===== src/rtl/key_event_pkg.sv =====
// key_event_pkg: shared state encoding and default timing constants for key_event
package key_event_pkg;

    typedef enum logic [2:0] {IDLE, PRESSED, HELD, LOCKED, WAIT2} state_t;

    localparam int DEF_CNT_W         = 26;
    localparam int DEF_LONG_CYCLES   = 50000000;
    localparam int DEF_REPEAT_CYCLES = 10000000;
    localparam int DEF_DOUBLE_CYCLES = 15000000;

endpackage


===== src/rtl/key_event_if.sv =====
// key_event_if: key level in, event pulses out; slave is the key_event side
interface key_event_if;

    logic key_value;
    logic key_down;
    logic press_pulse;
    logic release_pulse;
    logic click_pulse;
    logic long_pulse;
    logic repeat_pulse;
    logic double_pulse;

    modport slave (
        input  key_value,
        output key_down, press_pulse, release_pulse, click_pulse,
               long_pulse, repeat_pulse, double_pulse
    );

    modport master (
        output key_value,
        input  key_down, press_pulse, release_pulse, click_pulse,
               long_pulse, repeat_pulse, double_pulse
    );

endinterface


===== src/rtl/key_edge_detect.sv =====
// key_edge_detect: folds key polarity, registers the level and flags press/release edges
module key_edge_detect #(
    parameter int ACTIVE_LOW = 1
) (
    input  logic sys_clk,
    input  logic sys_rst,
    input  logic key_value,
    output logic level,
    output logic pressed,
    output logic rise,
    output logic fall
);

    logic pressed_d;

    assign level = key_value ^ (ACTIVE_LOW != 0);
    assign rise  = pressed & ~pressed_d;
    assign fall  = ~pressed & pressed_d;

    // Level pipeline; reset preloads both stages so a key held through reset makes no edge
    always_ff @(posedge sys_clk) begin
        pressed   <= level;
        pressed_d <= sys_rst ? level : pressed;
    end

endmodule


===== src/rtl/key_event.sv =====
// key_event: turns a debounced key level into press/release/click/long/repeat/double pulses; macro KEY_DOUBLE_CLICK_EN enables double-click
module key_event
    import key_event_pkg::*;
#(
    parameter int ACTIVE_LOW    = 1,
    parameter int CNT_W         = DEF_CNT_W,
    parameter int LONG_CYCLES   = DEF_LONG_CYCLES,
    parameter int REPEAT_CYCLES = DEF_REPEAT_CYCLES,
    parameter int DOUBLE_CYCLES = DEF_DOUBLE_CYCLES
) (
    input  logic        sys_clk,
    input  logic        sys_rst,
    key_event_if.slave  kif
);

    localparam logic [CNT_W-1:0] LONG_T = CNT_W'(LONG_CYCLES - 1);
    localparam logic [CNT_W-1:0] REP_T  = CNT_W'(REPEAT_CYCLES - 1);

    logic level, pressed, rise, fall;
    state_t state, state_n;
    logic [CNT_W-1:0] cnt, cnt_n;
    logic press_n, release_n, click_n, long_n, repeat_n, double_n;

`ifdef KEY_DOUBLE_CLICK_EN
    localparam logic [CNT_W-1:0] DBL_T = CNT_W'(DOUBLE_CYCLES - 1);
    // Marks a press that is already the second half of a double-click
    logic dbl, dbl_n;
`endif

    key_edge_detect #(.ACTIVE_LOW(ACTIVE_LOW)) u_edge (
        .sys_clk   (sys_clk),
        .sys_rst   (sys_rst),
        .key_value (kif.key_value),
        .level     (level),
        .pressed   (pressed),
        .rise      (rise),
        .fall      (fall)
    );

    // Next state, counter and pulse decode; a release always beats a terminal count
    always_comb begin
        state_n   = state;
        cnt_n     = cnt + CNT_W'(1);
        press_n   = 1'b0;
        release_n = 1'b0;
        click_n   = 1'b0;
        long_n    = 1'b0;
        repeat_n  = 1'b0;
        double_n  = 1'b0;
`ifdef KEY_DOUBLE_CLICK_EN
        dbl_n     = dbl;
`endif
        case (state)
            IDLE: begin
                cnt_n = '0;
                if (rise) begin
                    press_n = 1'b1;
                    state_n = PRESSED;
                end
            end
            PRESSED: begin
                if (fall) begin
                    release_n = 1'b1;
                    cnt_n     = '0;
                    state_n   = IDLE;
`ifdef KEY_DOUBLE_CLICK_EN
                    dbl_n     = 1'b0;
                    if (cnt != LONG_T && !dbl) state_n = WAIT2;
`else
                    click_n   = cnt != LONG_T;
`endif
                end else if (cnt == LONG_T) begin
                    long_n  = 1'b1;
                    cnt_n   = '0;
                    state_n = HELD;
                end
            end
            HELD: begin
                if (fall) begin
                    release_n = 1'b1;
                    cnt_n     = '0;
                    state_n   = IDLE;
                end else if (cnt == REP_T) begin
                    repeat_n = 1'b1;
                    cnt_n    = '0;
                end
            end
            LOCKED: begin
                cnt_n   = '0;
                state_n = pressed ? LOCKED : IDLE;
            end
`ifdef KEY_DOUBLE_CLICK_EN
            WAIT2: begin
                if (rise) begin
                    press_n  = 1'b1;
                    double_n = 1'b1;
                    dbl_n    = 1'b1;
                    cnt_n    = '0;
                    state_n  = PRESSED;
                end else if (cnt == DBL_T) begin
                    click_n = 1'b1;
                    cnt_n   = '0;
                    state_n = IDLE;
                end
            end
`endif
            default: begin
                cnt_n   = '0;
                state_n = IDLE;
            end
        endcase
    end

    // State, counter and registered outputs; reset locks out a key that is already held
    always_ff @(posedge sys_clk) begin
        if (sys_rst) begin
            state              <= level ? LOCKED : IDLE;
            cnt                <= '0;
            kif.key_down       <= 1'b0;
            kif.press_pulse    <= 1'b0;
            kif.release_pulse  <= 1'b0;
            kif.click_pulse    <= 1'b0;
            kif.long_pulse     <= 1'b0;
            kif.repeat_pulse   <= 1'b0;
            kif.double_pulse   <= 1'b0;
        end else begin
            state              <= state_n;
            cnt                <= cnt_n;
            kif.key_down       <= pressed;
            kif.press_pulse    <= press_n;
            kif.release_pulse  <= release_n;
            kif.click_pulse    <= click_n;
            kif.long_pulse     <= long_n;
            kif.repeat_pulse   <= repeat_n;
            kif.double_pulse   <= double_n;
        end
    end

`ifdef KEY_DOUBLE_CLICK_EN
    // Double-click marker register
    always_ff @(posedge sys_clk) begin
        dbl <= sys_rst ? 1'b0 : dbl_n;
    end
`endif

endmodule


===== src/flat_wrapper.sv =====
// flat-port wrapper written by rule: the top's interface ports become plain ports
module key_event_flat import key_event_pkg::*;
#(
    parameter int ACTIVE_LOW    = 1,
    parameter int CNT_W         = DEF_CNT_W,
    parameter int LONG_CYCLES   = DEF_LONG_CYCLES,
    parameter int REPEAT_CYCLES = DEF_REPEAT_CYCLES,
    parameter int DOUBLE_CYCLES = DEF_DOUBLE_CYCLES
)
  (sys_clk, sys_rst, kif_key_value, kif_key_down, kif_press_pulse, kif_release_pulse, kif_click_pulse, kif_long_pulse, kif_repeat_pulse, kif_double_pulse);
  key_event_if kif_i ();
  input  logic sys_clk;
  input  logic sys_rst;
  input wire logic [$bits(kif_i.key_value)-1:0] kif_key_value;
  output wire logic [$bits(kif_i.key_down)-1:0] kif_key_down;
  output wire logic [$bits(kif_i.press_pulse)-1:0] kif_press_pulse;
  output wire logic [$bits(kif_i.release_pulse)-1:0] kif_release_pulse;
  output wire logic [$bits(kif_i.click_pulse)-1:0] kif_click_pulse;
  output wire logic [$bits(kif_i.long_pulse)-1:0] kif_long_pulse;
  output wire logic [$bits(kif_i.repeat_pulse)-1:0] kif_repeat_pulse;
  output wire logic [$bits(kif_i.double_pulse)-1:0] kif_double_pulse;
  assign kif_i.key_value = kif_key_value;
  assign kif_key_down = kif_i.key_down;
  assign kif_press_pulse = kif_i.press_pulse;
  assign kif_release_pulse = kif_i.release_pulse;
  assign kif_click_pulse = kif_i.click_pulse;
  assign kif_long_pulse = kif_i.long_pulse;
  assign kif_repeat_pulse = kif_i.repeat_pulse;
  assign kif_double_pulse = kif_i.double_pulse;
  key_event #(.ACTIVE_LOW(ACTIVE_LOW), .CNT_W(CNT_W), .LONG_CYCLES(LONG_CYCLES), .REPEAT_CYCLES(REPEAT_CYCLES), .DOUBLE_CYCLES(DOUBLE_CYCLES)) u_core (.sys_clk(sys_clk), .sys_rst(sys_rst), .kif(kif_i));
endmodule

===== config.mk =====
export PLATFORM = ihp-sg13g2
export DESIGN_NAME = key_event_flat
export DESIGN_NICKNAME = d
export VERILOG_FILES = /design/src/rtl/key_event_pkg.sv /design/src/rtl/key_event_if.sv /design/src/rtl/key_edge_detect.sv /design/src/rtl/key_event.sv /design/src/flat_wrapper.sv
export SDC_FILE = /design/constraint.sdc
export NUM_CORES = 1
export LEC_CHECK = 0
export BUFFER_PORTS_ARGS = -buffer_cell sg13g2_buf_2
export CORE_MARGIN = 20
export CORE_UTILIZATION = 45
export CTS_CLUSTER_SIZE = 7
export DETAILED_ROUTE_END_ITERATION = 8
export PLACE_DENSITY = 0.77
export SYNTH_ARGS = -nofsm -noshare
export SYNTH_HDL_FRONTEND = slang
export SYNTH_SLANG_ARGS = --single-unit

===== constraint.sdc =====
create_clock -name sys_clk -period 1.2 [get_ports sys_clk]
set_input_delay 0.18 -clock sys_clk [delete_from_list [all_inputs] [get_ports sys_clk]]
set_output_delay 0.18 -clock sys_clk [all_outputs]
set_load 0.1 [all_outputs]

Word-level counts from Yosys, hierarchy flattened
Index checks and enable logic that the tools add are counted.
Storage, ports and cells
  input port bits: 3
  output and inout port bits: 7
  bits in latches: 0
  register bits after elaboration: 37
  memory bits (writable): 0
  bits in read-only memories: 0
  memories kept: 0
Cells by class
  div/mod/pow operators: 0
  $mul: 0
  bitwise gates (word level): 10
  reductions and logical operators: 8
  eq/ne operators: 9
  add/subtract/negate cells: 1
  order comparisons: 0
  shift-type cells: 0
  muxes and demuxes: 18
Operators by type and width (number)
  $mux W26: 4
  $pmux W26 S2: 1
  $add A26 B1 Y26 const B: 1
  $eq A26 B24 Y1 const B: 1
  $eq A26 B26 Y1 const B: 1
  $ne A26 B26 Y1 const B: 1
  $mux W3: 5
  $pmux W3 S4: 1
  $reduce_or A3 Y1: 3
  $not A1 Y1: 8
  $eq A3 B2 Y1 const B: 2
  $ne A3 B2 Y1 const B: 2
  $reduce_or A2 Y1: 3
  $mux W1: 5
  $mux W2: 2
  $ne A4 B2 Y1 const B: 1
  $eq A3 B1 Y1 const B: 1
  $logic_not A3 Y1: 1
  $reduce_and A3 Y1: 1
  $and A1 B1 Y1: 2

Logic depth before layout (Yosys ltp)
Gate-level depths: netlist of the first run.
  word-level depth: 5
  depth in mapped cells: 6
  depth with buffers taken out: 5

By module
A second synthesis of the first run with hierarchy kept.
Second synthesis, totals
  cell total of the unflattened synthesis: 188
  area total of the unflattened synthesis: 3238.6 µm²
By module, submodules not included
  key_event: cells an instance 180, area an instance 3077.1 µm², instances 1
  key_edge_detect: cells an instance 8, area an instance 161.5 µm², instances 1

Worst setup path before layout of the first run
No wires, ideal clock.
  kind: register -> register
  from: register u_core.cnt[1]
  to: register u_core.cnt[12]
  path slack: -0.021 ns
  stages on the path, launching flop included: 6
  arrival time: 1.094 ns
  period minus slack after synthesis: 1.221 ns
  cell sequence: dfrbpq_1 -> nand4_1 -> nor4_2 -> nand4_1 -> a22oi_1 -> nor2_1
On the way
  longest elaborated chain between the ends: 4
  elaborated cells between the ends (all ways): 8
Ends and longest elaborated chain
  start: declaration: line key_event.sv:21  | logic [CNT_W-1:0] cnt, cnt_n;
  start signal: assignment: line key_event.sv:128  | cnt <= cnt_n;
  $add A26 B1 Y26, or another cell as far along: line key_event.sv:43  | cnt_n = cnt + CNT_W'(1);
  $mux W26, on equally long branches: line key_event.sv:83, key_event.sv:72
  $mux W26, on equally long branches: line key_event.sv:79, key_event.sv:62
  $pmux W26 S2 (*): line key_event.sv:53  | case (state)
Mark *: on every way between the ends. The rest lies on a longest branch, timed or not.
A chain may end at the register's enable or synchronous reset.

Worst setup path in the final report of the first run
  from: register u_core.cnt[4]
  to: register u_core.state[0]
On the way
  longest elaborated chain between the ends: 3
Ends and longest elaborated chain
  $eq A26 B26 Y1: line key_event.sv:72  | end else if (cnt == LONG_T) begin
  $ne A4 B2 Y1 (no source line)
  $reduce_and A3 Y1 (no source line)
  end signal: assignment: line key_event.sv:117  | state <= level ? LOCKED : IDLE;
  end signal: assignment: line key_event.sv:127  | state <= state_n;
  end: declaration: line key_event.sv:20  | state_t state, state_n;
No other way between the ends.

==> impl_metrics.prom, run 1 <==
# TYPE chip_impl_metric gauge
chip_impl_metric{name="syn_area",unit="mm²"} 0.00322
chip_impl_metric{name="maxSlewHeadroom",unit="%"} 91.4
chip_impl_metric{name="max-cap-violations",unit=""} 0
chip_impl_metric{name="cts.clk_slew.worst_paths",unit="ns"} 0.04
chip_impl_info{name="synthDominantAreaCellType",value="sg13g2_dfrbpq_1"} 1
chip_impl_metric{name="synth-xor-area-share",unit="%"} 11.3
chip_impl_metric{name="total_power",unit="W"} 0.00242
chip_impl_metric{name="netlist.area_leader.share",unit="%"} 54.8
chip_impl_metric{name="grtUsageTotal",unit="%"} 4.91
chip_impl_metric{name="floorplan.die_area",unit="mm²"} 0.0155
chip_impl_metric{name="synthCells",unit=""} 186
chip_impl_info{name="path_common_cell",value="sg13g2_buf_2"} 1
chip_impl_info{name="hold_class",value="in2reg"} 1
chip_impl_metric{name="htreeDepth",unit=""} 3
chip_impl_metric{name="synth.mux.area_fraction",unit="%"} 0
chip_impl_info{name="regToRegEndpoint",value="u_core.state[0]"} 1
chip_impl_metric{name="fmaxAchievable",unit="MHz"} 825
chip_impl_metric{name="floorplan.tapcells",unit=""} 0
chip_impl_metric{name="yosys_warnings",unit=""} 1
chip_impl_metric{name="holdPathStages",unit=""} 2
chip_impl_metric{name="finish.cell_count_without_fillers",unit=""} 273
chip_impl_metric{name="worst_pin_slew",unit="ns"} 0.217
chip_impl_metric{name="synth_sequential_area_ratio",unit="%"} 54.8
chip_impl_info{name="synth_comb_area_leader",value="simple AND/OR/NAND/NOR gates"} 1
chip_impl_info{name="hold_start",value="kif_key_value"} 1
chip_impl_metric{name="critical_path_required",unit="ns"} 1.29
chip_impl_info{name="rsz_0062_raised_after_global_routing",value="yes"} 1
chip_impl_metric{name="cts.hold.buffers_added",unit=""} 0
chip_impl_info{name="worst_r2r_startpoint",value="u_core.cnt[4]"} 1
chip_impl_metric{name="clk-insertion-delay-late",unit="ns"} 0.22
chip_impl_metric{name="critPathBufInv",unit=""} 3
chip_impl_metric{name="syn_to_final_growth",unit="%"} 25.3
chip_impl_info{name="startpoint_type",value="register"} 1
chip_impl_metric{name="finalNetCount",unit=""} 271
chip_impl_info{name="crit_chain",value="nand4_1, buf_2, nor4_2, nand4_1, buf_2, buf_2, nand2_1, a221oi_1"} 1
chip_impl_metric{name="critical_path_peak_fanout",unit=""} 4
chip_impl_metric{name="die_width",unit="µm"} 125
chip_impl_info{name="startpoint_to_endpoint_class_of_the_critical_path",value="reg2reg"} 1
chip_impl_metric{name="setup_slack",unit="ns"} -0.0120
chip_impl_metric{name="drt-pass1-iter-count",unit=""} 4
chip_impl_metric{name="antenna_found_initial",unit=""} 0
chip_impl_metric{name="layout-drive-gt1-share",unit="%"} 17.2
chip_impl_metric{name="number_of_global_route_vias_before_repair",unit=""} 1465
chip_impl_metric{name="io_buffer_count",unit=""} 8
chip_impl_metric{name="reg2regPathDepth",unit=""} 8
chip_impl_info{name="layout.cells.most_common",value="sg13g2_tiehi"} 1
chip_impl_info{name="synth_top_cells_by_area",value="sg13g2_dfrbpq_1 55%, sg13g2_nor2_1 7.2%, sg13g2_xnor2_1 6.3%, sg13g2_xor2_1 5.0%, sg13g2_nand4_1 3.7%"} 1
chip_impl_info{name="hold_end",value="u_core.u_edge.pressed"} 1
chip_impl_metric{name="place.detailed.hpwl",unit="µm"} 3730
chip_impl_info{name="outcome",value="finished with violations"} 1
chip_impl_metric{name="grt_start_max_net_pins",unit=""} 9
chip_impl_metric{name="setup_violations",unit=""} 5
chip_impl_info{name="crit_path_end_kind",value="register"} 1
chip_impl_metric{name="irDropWorstVdd",unit="V"} 0.00537
chip_impl_metric{name="cts_inserted_buffers",unit=""} 9
chip_impl_metric{name="initialDrtViolationCount",unit=""} 85
chip_impl_info{name="critPathSlowestCell",value="sg13g2_dfrbpq_1"} 1
chip_impl_info{name="critical_path.top_delay_family",value="simple AND/OR/NAND/NOR gates"} 1
chip_impl_metric{name="clock_sink_count",unit=""} 36
chip_impl_metric{name="synthesized_area_divided_by_synthesized_cell_count",unit="µm²"} 17.3
chip_impl_metric{name="synth.ff_latch_count",unit=""} 36
chip_impl_metric{name="drv_fanout",unit=""} 0
chip_impl_metric{name="globalRoute.totalOverflow",unit=""} 0
chip_impl_metric{name="rrSetupSlack",unit="ns"} -0.01
chip_impl_metric{name="detail_route.wirelength",unit="µm"} 5090
chip_impl_metric{name="n_fill_cell",unit=""} 350
chip_impl_metric{name="timing_hold_violations_final",unit=""} 0
chip_impl_metric{name="drt-wirelength-per-cell",unit="µm"} 18.6
chip_impl_metric{name="maximum_count_of_clock_buffers_along_a_single_path",unit=""} 2
chip_impl_metric{name="synth_cell_type_count",unit=""} 23
chip_impl_metric{name="num_vias",unit=""} 1483
chip_impl_metric{name="route.detailed.vias_per_inst",unit=""} 5.43
chip_impl_metric{name="core_region_area",unit="mm²"} 0.00667
chip_impl_metric{name="static-leakage-power",unit="nW"} 180
chip_impl_metric{name="drtAntennaViolNets",unit=""} 0
chip_impl_metric{name="final_critical_path_share_of_the_clock_period",unit="%"} 101
chip_impl_info{name="violations",value="negative setup slack"} 1
chip_impl_info{name="final_cell_mix",value="36 x sg13g2_tiehi, 30 x sg13g2_dfrbpq_1, 25 x sg13g2_nor2_1, 24 x sg13g2_buf_1, 17 x sg13g2_buf_2"} 1
chip_impl_metric{name="worstPathArrival",unit="ns"} 1.30
chip_impl_metric{name="grt_first_pass_wirelength",unit="µm"} 8430
chip_impl_metric{name="period_minus_slack",unit="ns"} 1.21
chip_impl_metric{name="power.density",unit="mW/mm²"} 601
chip_impl_metric{name="rows",unit=""} 21
chip_impl_metric{name="die_h",unit="µm"} 125
chip_impl_metric{name="boundaryPins",unit=""} 10
chip_impl_info{name="clk_root_buffer_cell",value="sg13g2_buf_4"} 1
chip_impl_metric{name="dp_cells",unit=""} 253
chip_impl_metric{name="antenna_cells_inserted",unit=""} 0
chip_impl_metric{name="final_max_slew_viol_count",unit=""} 0
chip_impl_metric{name="gp_routability_congestion",unit=""} 0.469
chip_impl_metric{name="synth-compound-area-share",unit="%"} 3.27
chip_impl_metric{name="slowest_delay",unit="ns"} 0.19
chip_impl_metric{name="clock-skew-final",unit="ns"} 0.00571
chip_impl_metric{name="drc_errors",unit=""} 0
chip_impl_metric{name="starting_density_of_the_core",unit="%"} 48.3
chip_impl_info{name="cts_tree",value="done"} 1
chip_impl_metric{name="synthSimpleGateAreaFrac",unit="%"} 28.1
-- sequential cells by signal, indices dropped and copies added (netlist names) --
name                      cells
u_core.cnt                   26
u_core.kif.click_pulse        1
u_core.kif.key_down           1
u_core.kif.long_pulse         1
u_core.kif.press_pulse        1
u_core.kif.release_pulse      1
u_core.kif.repeat_pulse       1
u_core.state                  2
u_core.u_edge.pressed         1
u_core.u_edge.pressed_d       1
-- kinds of logic after synthesis --
group | Yosys count
AO/OA/AOI/OAI | 10
XOR/XNOR | 25
buffers and inverters | 11
flip-flops | 36
other | 2
AND/OR/NAND/NOR | 102
-- stage by stage --
step	worst slack (ns)	cell area, µm²	hold slack, ns	setup TNS (ns)	utilization, %
after global routing	-0.0993	4030	0.0704	-1.21	60.5
after detailed placement	-0.0272	3760	0.286	-0.0686	56.3
final	-0.0120	4030	0.0891	-0.0252	60.5
after floorplan	-0.000804	3480	0.239	-0.00402	-
after CTS	-0.0152	3960	0.0790	-0.0664	59.4
after global placement	0.0283	3760	0.279	0	56.3
-- synthesized netlist by cell type --
| library cell | number |
|---|---|
| sg13g2_inv_1 | 7 |
| sg13g2_and2_1 | 5 |
| sg13g2_a22oi_1 | 2 |
| sg13g2_dfrbpq_1 | 36 |
| sg13g2_tiehi | 1 |
| sg13g2_nor4_2 | 2 |
| sg13g2_nor4_1 | 6 |
| sg13g2_xnor2_1 | 14 |
| sg13g2_a221oi_1 | 2 |
| sg13g2_or2_1 | 2 |
| sg13g2_nand2_1 | 13 |
| sg13g2_xor2_1 | 11 |
| sg13g2_and4_1 | 1 |
| sg13g2_nor2b_1 | 6 |
| sg13g2_nor3_1 | 11 |
| sg13g2_nor2_1 | 32 |
| sg13g2_nand3_1 | 7 |
| sg13g2_o21ai_1 | 1 |
| sg13g2_nand4_1 | 11 |
| sg13g2_nand2b_1 | 6 |
| sg13g2_buf_1 | 4 |
| sg13g2_a21oi_1 | 5 |
| sg13g2_tielo | 1 |
-- final cells by class --
type	instances	area (µm²)	share of cell area, %
clock inverter	4	21.8	0.540
timing repair buffer	40	345	8.55
sequential	36	1770	44.0
inverter	7	38.1	0.945
tie	37	269	6.66
multi-input combinational	137	1430	35.5
clock buffer	12	152	3.78
-- what timing repair did --
item,in CTS,in global routing
setup buffers,2,4
resized for setup,3,17
cloned,0,0
endpoints found under the setup margin,6,23
pin swaps,3,12
-- report_power, final --
| group | switching, W | total [W] | internal (W) |
|---|---|---|---|
| logic | 0.000105 | 0.000155 | 0.0000494 |
| registers | 0.0000208 | 0.00167 | 0.00165 |
| clock network | 0.000283 | 0.000596 | 0.000312 |
-- routing by layer --
metal / GRT usage (%) / wire length [µm]
Metal2: 13.2 / 2820
Metal3: 7.15 / 2070
Metal4: 0.0301 / 200
Metal5: 0 / 0
-- worst max-delay path by stage --
stage               depth (start not counted)              end  slack (ns)      startpoint
floorplan                                   5   u_core.cnt[12]     -0.0008   u_core.cnt[2]
global placement                            7   u_core.cnt[23]        0.03  u_core.cnt[14]
detailed placement                          7   u_core.cnt[12]       -0.03  u_core.cnt[15]
CTS                                         8   u_core.cnt[14]       -0.02   u_core.cnt[1]
global route                                8  u_core.state[0]        -0.1   u_core.cnt[4]
finish                                      8  u_core.state[0]       -0.01   u_core.cnt[4]
Note: power is estimated with default switching activity, not from simulation.
==> run 2: changes to the inputs <==
Settings changed: SYNTH_HIERARCHICAL from default to 1.
==> run 2 against run 1 <==
Net effect:
- the run now ends clean
- sequential share of layout area down 0.29 points
- non-clock buffer count up 4
- clock-buffer cell count unchanged
- die area up 0.42%
- setup slack better by 0.025 ns
- clock power about the same
- global-route usage down 0.30 points
- synthesized cell count up 1.1%
- maximum frequency up 2.1%
- first-iteration DRC count down 19%
- final cell count up 1.5%
- critical path type unchanged
- largest power group unchanged
==> impl_metrics.prom, run 2 <==
# TYPE chip_impl_metric gauge
chip_impl_metric{name="worstPathArrival",unit="ns"} 1.30
chip_impl_metric{name="floorplan.die_area",unit="mm²"} 0.0156
chip_impl_info{name="synthDominantAreaCellType",value="sg13g2_dfrbpq_1"} 1
chip_impl_metric{name="layout-drive-gt1-share",unit="%"} 15.2
chip_impl_info{name="rsz_0062_raised_after_global_routing",value="yes"} 1
chip_impl_metric{name="total_power",unit="W"} 0.00248
chip_impl_metric{name="rrSetupSlack",unit="ns"} 0.01
chip_impl_metric{name="detail_route.wirelength",unit="µm"} 4720
chip_impl_info{name="crit_path_end_kind",value="register"} 1
chip_impl_info{name="clk_root_buffer_cell",value="sg13g2_buf_4"} 1
chip_impl_metric{name="synth.ff_latch_count",unit=""} 36
chip_impl_info{name="synth.top_cells.by_count",value="36 x sg13g2_dfrbpq_1, 35 x sg13g2_nor2_1, 16 x sg13g2_xnor2_1, 12 x sg13g2_nand3_1"} 1
chip_impl_metric{name="cts_inserted_buffers",unit=""} 9
chip_impl_info{name="path_common_cell",value="sg13g2_buf_2"} 1
chip_impl_metric{name="n_fill_cell",unit=""} 350
chip_impl_metric{name="boundaryPins",unit=""} 10
chip_impl_metric{name="final_critical_path_share_of_the_clock_period",unit="%"} 98.9
chip_impl_metric{name="synthCells",unit=""} 188
chip_impl_metric{name="maximum_count_of_clock_buffers_along_a_single_path",unit=""} 2
chip_impl_metric{name="static-leakage-power",unit="nW"} 183
chip_impl_metric{name="htreeDepth",unit=""} 3
chip_impl_metric{name="drv_fanout",unit=""} 0
chip_impl_info{name="hold_class",value="in2reg"} 1
chip_impl_metric{name="number_of_flip_flops_under_the_largest_register_name",unit=""} 26
chip_impl_metric{name="critical_path_peak_fanout",unit=""} 4
chip_impl_metric{name="starting_density_of_the_core",unit="%"} 48.3
chip_impl_metric{name="setup_violations",unit=""} 0
chip_impl_metric{name="irDropWorstVdd",unit="V"} 0.00672
chip_impl_metric{name="drc_errors",unit=""} 0
chip_impl_info{name="largestRegisters",value="u_core/cnt x26, u_core/state x2"} 1
chip_impl_metric{name="totalNegativeSetupSlack",unit="ns"} 0
chip_impl_metric{name="final_cell_utilization_of_the_core",unit="%"} 60.3
chip_impl_metric{name="grt_first_pass_wirelength",unit="µm"} 7860
chip_impl_metric{name="cts.clk_slew.worst_paths",unit="ns"} 0.04
chip_impl_metric{name="power.density",unit="mW/mm²"} 613
chip_impl_metric{name="clock_sink_count",unit=""} 36
chip_impl_info{name="synth.most_common_cell",value="sg13g2_dfrbpq_1"} 1
chip_impl_metric{name="critical_path_required",unit="ns"} 1.31
chip_impl_metric{name="finalNetCount",unit=""} 275
chip_impl_metric{name="finish.cell_count_without_fillers",unit=""} 277
chip_impl_info{name="startpoint_type",value="register"} 1
chip_impl_metric{name="core_region_area",unit="mm²"} 0.00671
chip_impl_metric{name="critPathBufInv",unit=""} 2
chip_impl_metric{name="drt-pass1-iter-count",unit=""} 4
chip_impl_metric{name="setup_slack",unit="ns"} 0.0127
chip_impl_metric{name="grtUsageTotal",unit="%"} 4.61
chip_impl_info{name="critPathSlowestCell",value="sg13g2_dfrbpq_1"} 1
chip_impl_metric{name="final_max_slew_viol_count",unit=""} 0
chip_impl_info{name="registers.top_by_ff_count",value="u_core/cnt"} 1
chip_impl_metric{name="initialDrtViolationCount",unit=""} 69
chip_impl_metric{name="rows",unit=""} 21
chip_impl_info{name="crit_chain",value="and4_1, nand4_1, buf_2, buf_2, nor3_1, xnor2_1, nor2_2"} 1
chip_impl_info{name="final_cell_mix",value="36 x sg13g2_tiehi, 33 x sg13g2_dfrbpq_1, 32 x sg13g2_buf_1, 27 x sg13g2_nor2_1, 16 x sg13g2_xnor2_1"} 1
chip_impl_metric{name="globalRoute.totalOverflow",unit=""} 0
chip_impl_info{name="synth_top_cells_by_area",value="sg13g2_dfrbpq_1 54%, sg13g2_nor2_1 7.8%, sg13g2_xnor2_1 7.2%, sg13g2_xor2_1 4.0%, sg13g2_nand3_1 3.4%"} 1
chip_impl_metric{name="netlist.area_leader.share",unit="%"} 54.5
chip_impl_metric{name="synthesized_area_divided_by_synthesized_cell_count",unit="µm²"} 17.2
chip_impl_metric{name="clk-insertion-delay-late",unit="ns"} 0.23
chip_impl_metric{name="metal2_usage",unit="%"} 12.1
chip_impl_metric{name="metal4_track_demand_over_resource_in_global_routing",unit="%"} 0.0602
chip_impl_metric{name="synth_sequential_area_ratio",unit="%"} 54.5
chip_impl_metric{name="dp_cells",unit=""} 253
chip_impl_metric{name="post-place-ws",unit="ns"} 0.0114
chip_impl_info{name="layout.cells.most_common",value="sg13g2_tiehi"} 1
chip_impl_metric{name="syn_area",unit="mm²"} 0.00324
chip_impl_metric{name="grt_start_max_net_pins",unit=""} 9
chip_impl_metric{name="drtAntennaViolNets",unit=""} 0
chip_impl_metric{name="die_h",unit="µm"} 125
chip_impl_metric{name="slowest_delay",unit="ns"} 0.22
chip_impl_info{name="startpoint_to_endpoint_class_of_the_critical_path",value="reg2reg"} 1
chip_impl_metric{name="num_vias",unit=""} 1431
chip_impl_metric{name="timing_hold_violations_final",unit=""} 0
chip_impl_metric{name="drt-wirelength-per-cell",unit="µm"} 17.0
chip_impl_info{name="ys_dominant_reg_cell",value="sg13g2_dfrbpq_1"} 1
chip_impl_info{name="grt_most_used_layer",value="Metal2"} 1
chip_impl_metric{name="max-cap-violations",unit=""} 0
chip_impl_metric{name="route.detailed.vias_per_inst",unit=""} 5.17
chip_impl_metric{name="gp_routability_congestion",unit=""} 0.463
chip_impl_metric{name="antenna_cells_inserted",unit=""} 0
chip_impl_metric{name="number_of_global_route_vias_before_repair",unit=""} 1419
chip_impl_metric{name="clock-skew-final",unit="ns"} 0.00922
chip_impl_metric{name="cts.hold.buffers_added",unit=""} 0
chip_impl_metric{name="grt.metal3_usage",unit="%"} 6.92
chip_impl_metric{name="place.detailed.hpwl",unit="µm"} 3560
chip_impl_metric{name="floorplan.tapcells",unit=""} 0
chip_impl_metric{name="worst_pin_slew",unit="ns"} 0.243
chip_impl_metric{name="syn_to_final_growth",unit="%"} 24.9
chip_impl_metric{name="synth_cell_type_count",unit=""} 28
chip_impl_metric{name="fmaxAchievable",unit="MHz"} 842
chip_impl_info{name="critical_path.top_delay_family",value="simple AND/OR/NAND/NOR gates"} 1
chip_impl_metric{name="io_buffer_count",unit=""} 8
chip_impl_info{name="cts_tree",value="done"} 1
chip_impl_metric{name="die_width",unit="µm"} 125
chip_impl_info{name="outcome",value="finished, final reports clean"} 1
chip_impl_metric{name="yosys_warnings",unit=""} 5
chip_impl_metric{name="maxSlewHeadroom",unit="%"} 90.3
chip_impl_metric{name="period_minus_slack",unit="ns"} 1.19
chip_impl_metric{name="antenna_found_initial",unit=""} 0
-- run 2: cell count changes in the layout (fill, tap and decap cells not counted), sizes merged, moves of 4 or more --
cell and change:
and4 +5, nand3 +5, buf +4, nand2 -5, nand4 -6, nor2 +4
-- run 2: cells by family (layout without fill, tap and decap cells) --
logic type / after synthesis / after routing / synth area share [%]
AOI/OAI and AO/OA: 12 / 12 / 3.92
xor gates and xnor gates: 25 / 25 / 11.2
buffers and inverters: 15 / 70 / 2.86
DFF: 36 / 36 / 54.5
other: 3 / 37 / 0.672
and+or+nand+nor: 97 / 97 / 26.9
-- run 2: final timing paths --
kind | from | to | cells past startpoint
max | u_core/cnt[12] | u_core/cnt[21] | 7
max reg2reg | u_core/cnt[12] | u_core/cnt[21] | 7
min reg2reg | u_core/u_edge/pressed_d | u_core/kif.press_pulse | 2
min | kif_key_value | u_core/u_edge/pressed | 2
-- run 2: where the power goes --
group	internal, W	switching (W)	total (W)
sequential	0.00166	0.0000168	0.00168
combinational	0.0000755	0.000132	0.000208
clock	0.000312	0.000284	0.000596
-- run 2: worst reg2reg max path, stage by stage, from the launching register on --
cell	delay [ns]
sg13g2_dfrbpq_1	0.22
sg13g2_and4_1	0.19
sg13g2_nand4_1	0.14
sg13g2_buf_2	0.12
sg13g2_buf_2	0.09
sg13g2_nor3_1	0.13
sg13g2_xnor2_1	0.13
sg13g2_nor2_2	0.05
-- run 2: cell type report --
cell class	instances	area (µm²)	share of cell area, %
Clock inverter	4	21.8	0.538
Sequential cell	36	1770	43.7
Clock buffer	12	152	3.77
Multi-Input combinational cell	134	1410	34.8
Inverter	10	54.4	1.35
Tie cell	37	269	6.64
Timing Repair Buffer	44	372	9.19
-- run 2: timing repair --
| action | in CTS | in global routing |
|---|---|---|
| resized for setup | 2 | 12 |
| setup endpoints to repair | 2 | 18 |
| setup buffers | 0 | 8 |
| pin swaps | 1 | 7 |
-- run 2: layer usage --
| layer | vias up | routed length [µm] |
|---|---|---|
| Metal5 | - | 0 |
| Metal4 | 0 | 112 |
| Metal3 | 28 | 1990 |
| Metal2 | 606 | 2610 |
| Metal1 | 797 | - |
-- run 2: through the flow --
stage	hold WS (ns)	instance area, µm²
floorplan	0.233	3490
detailed placement	0.311	3760
global route	0.0731	4050
finish	0.0912	4050
global placement	0.313	3760
CTS	0.0858	3930
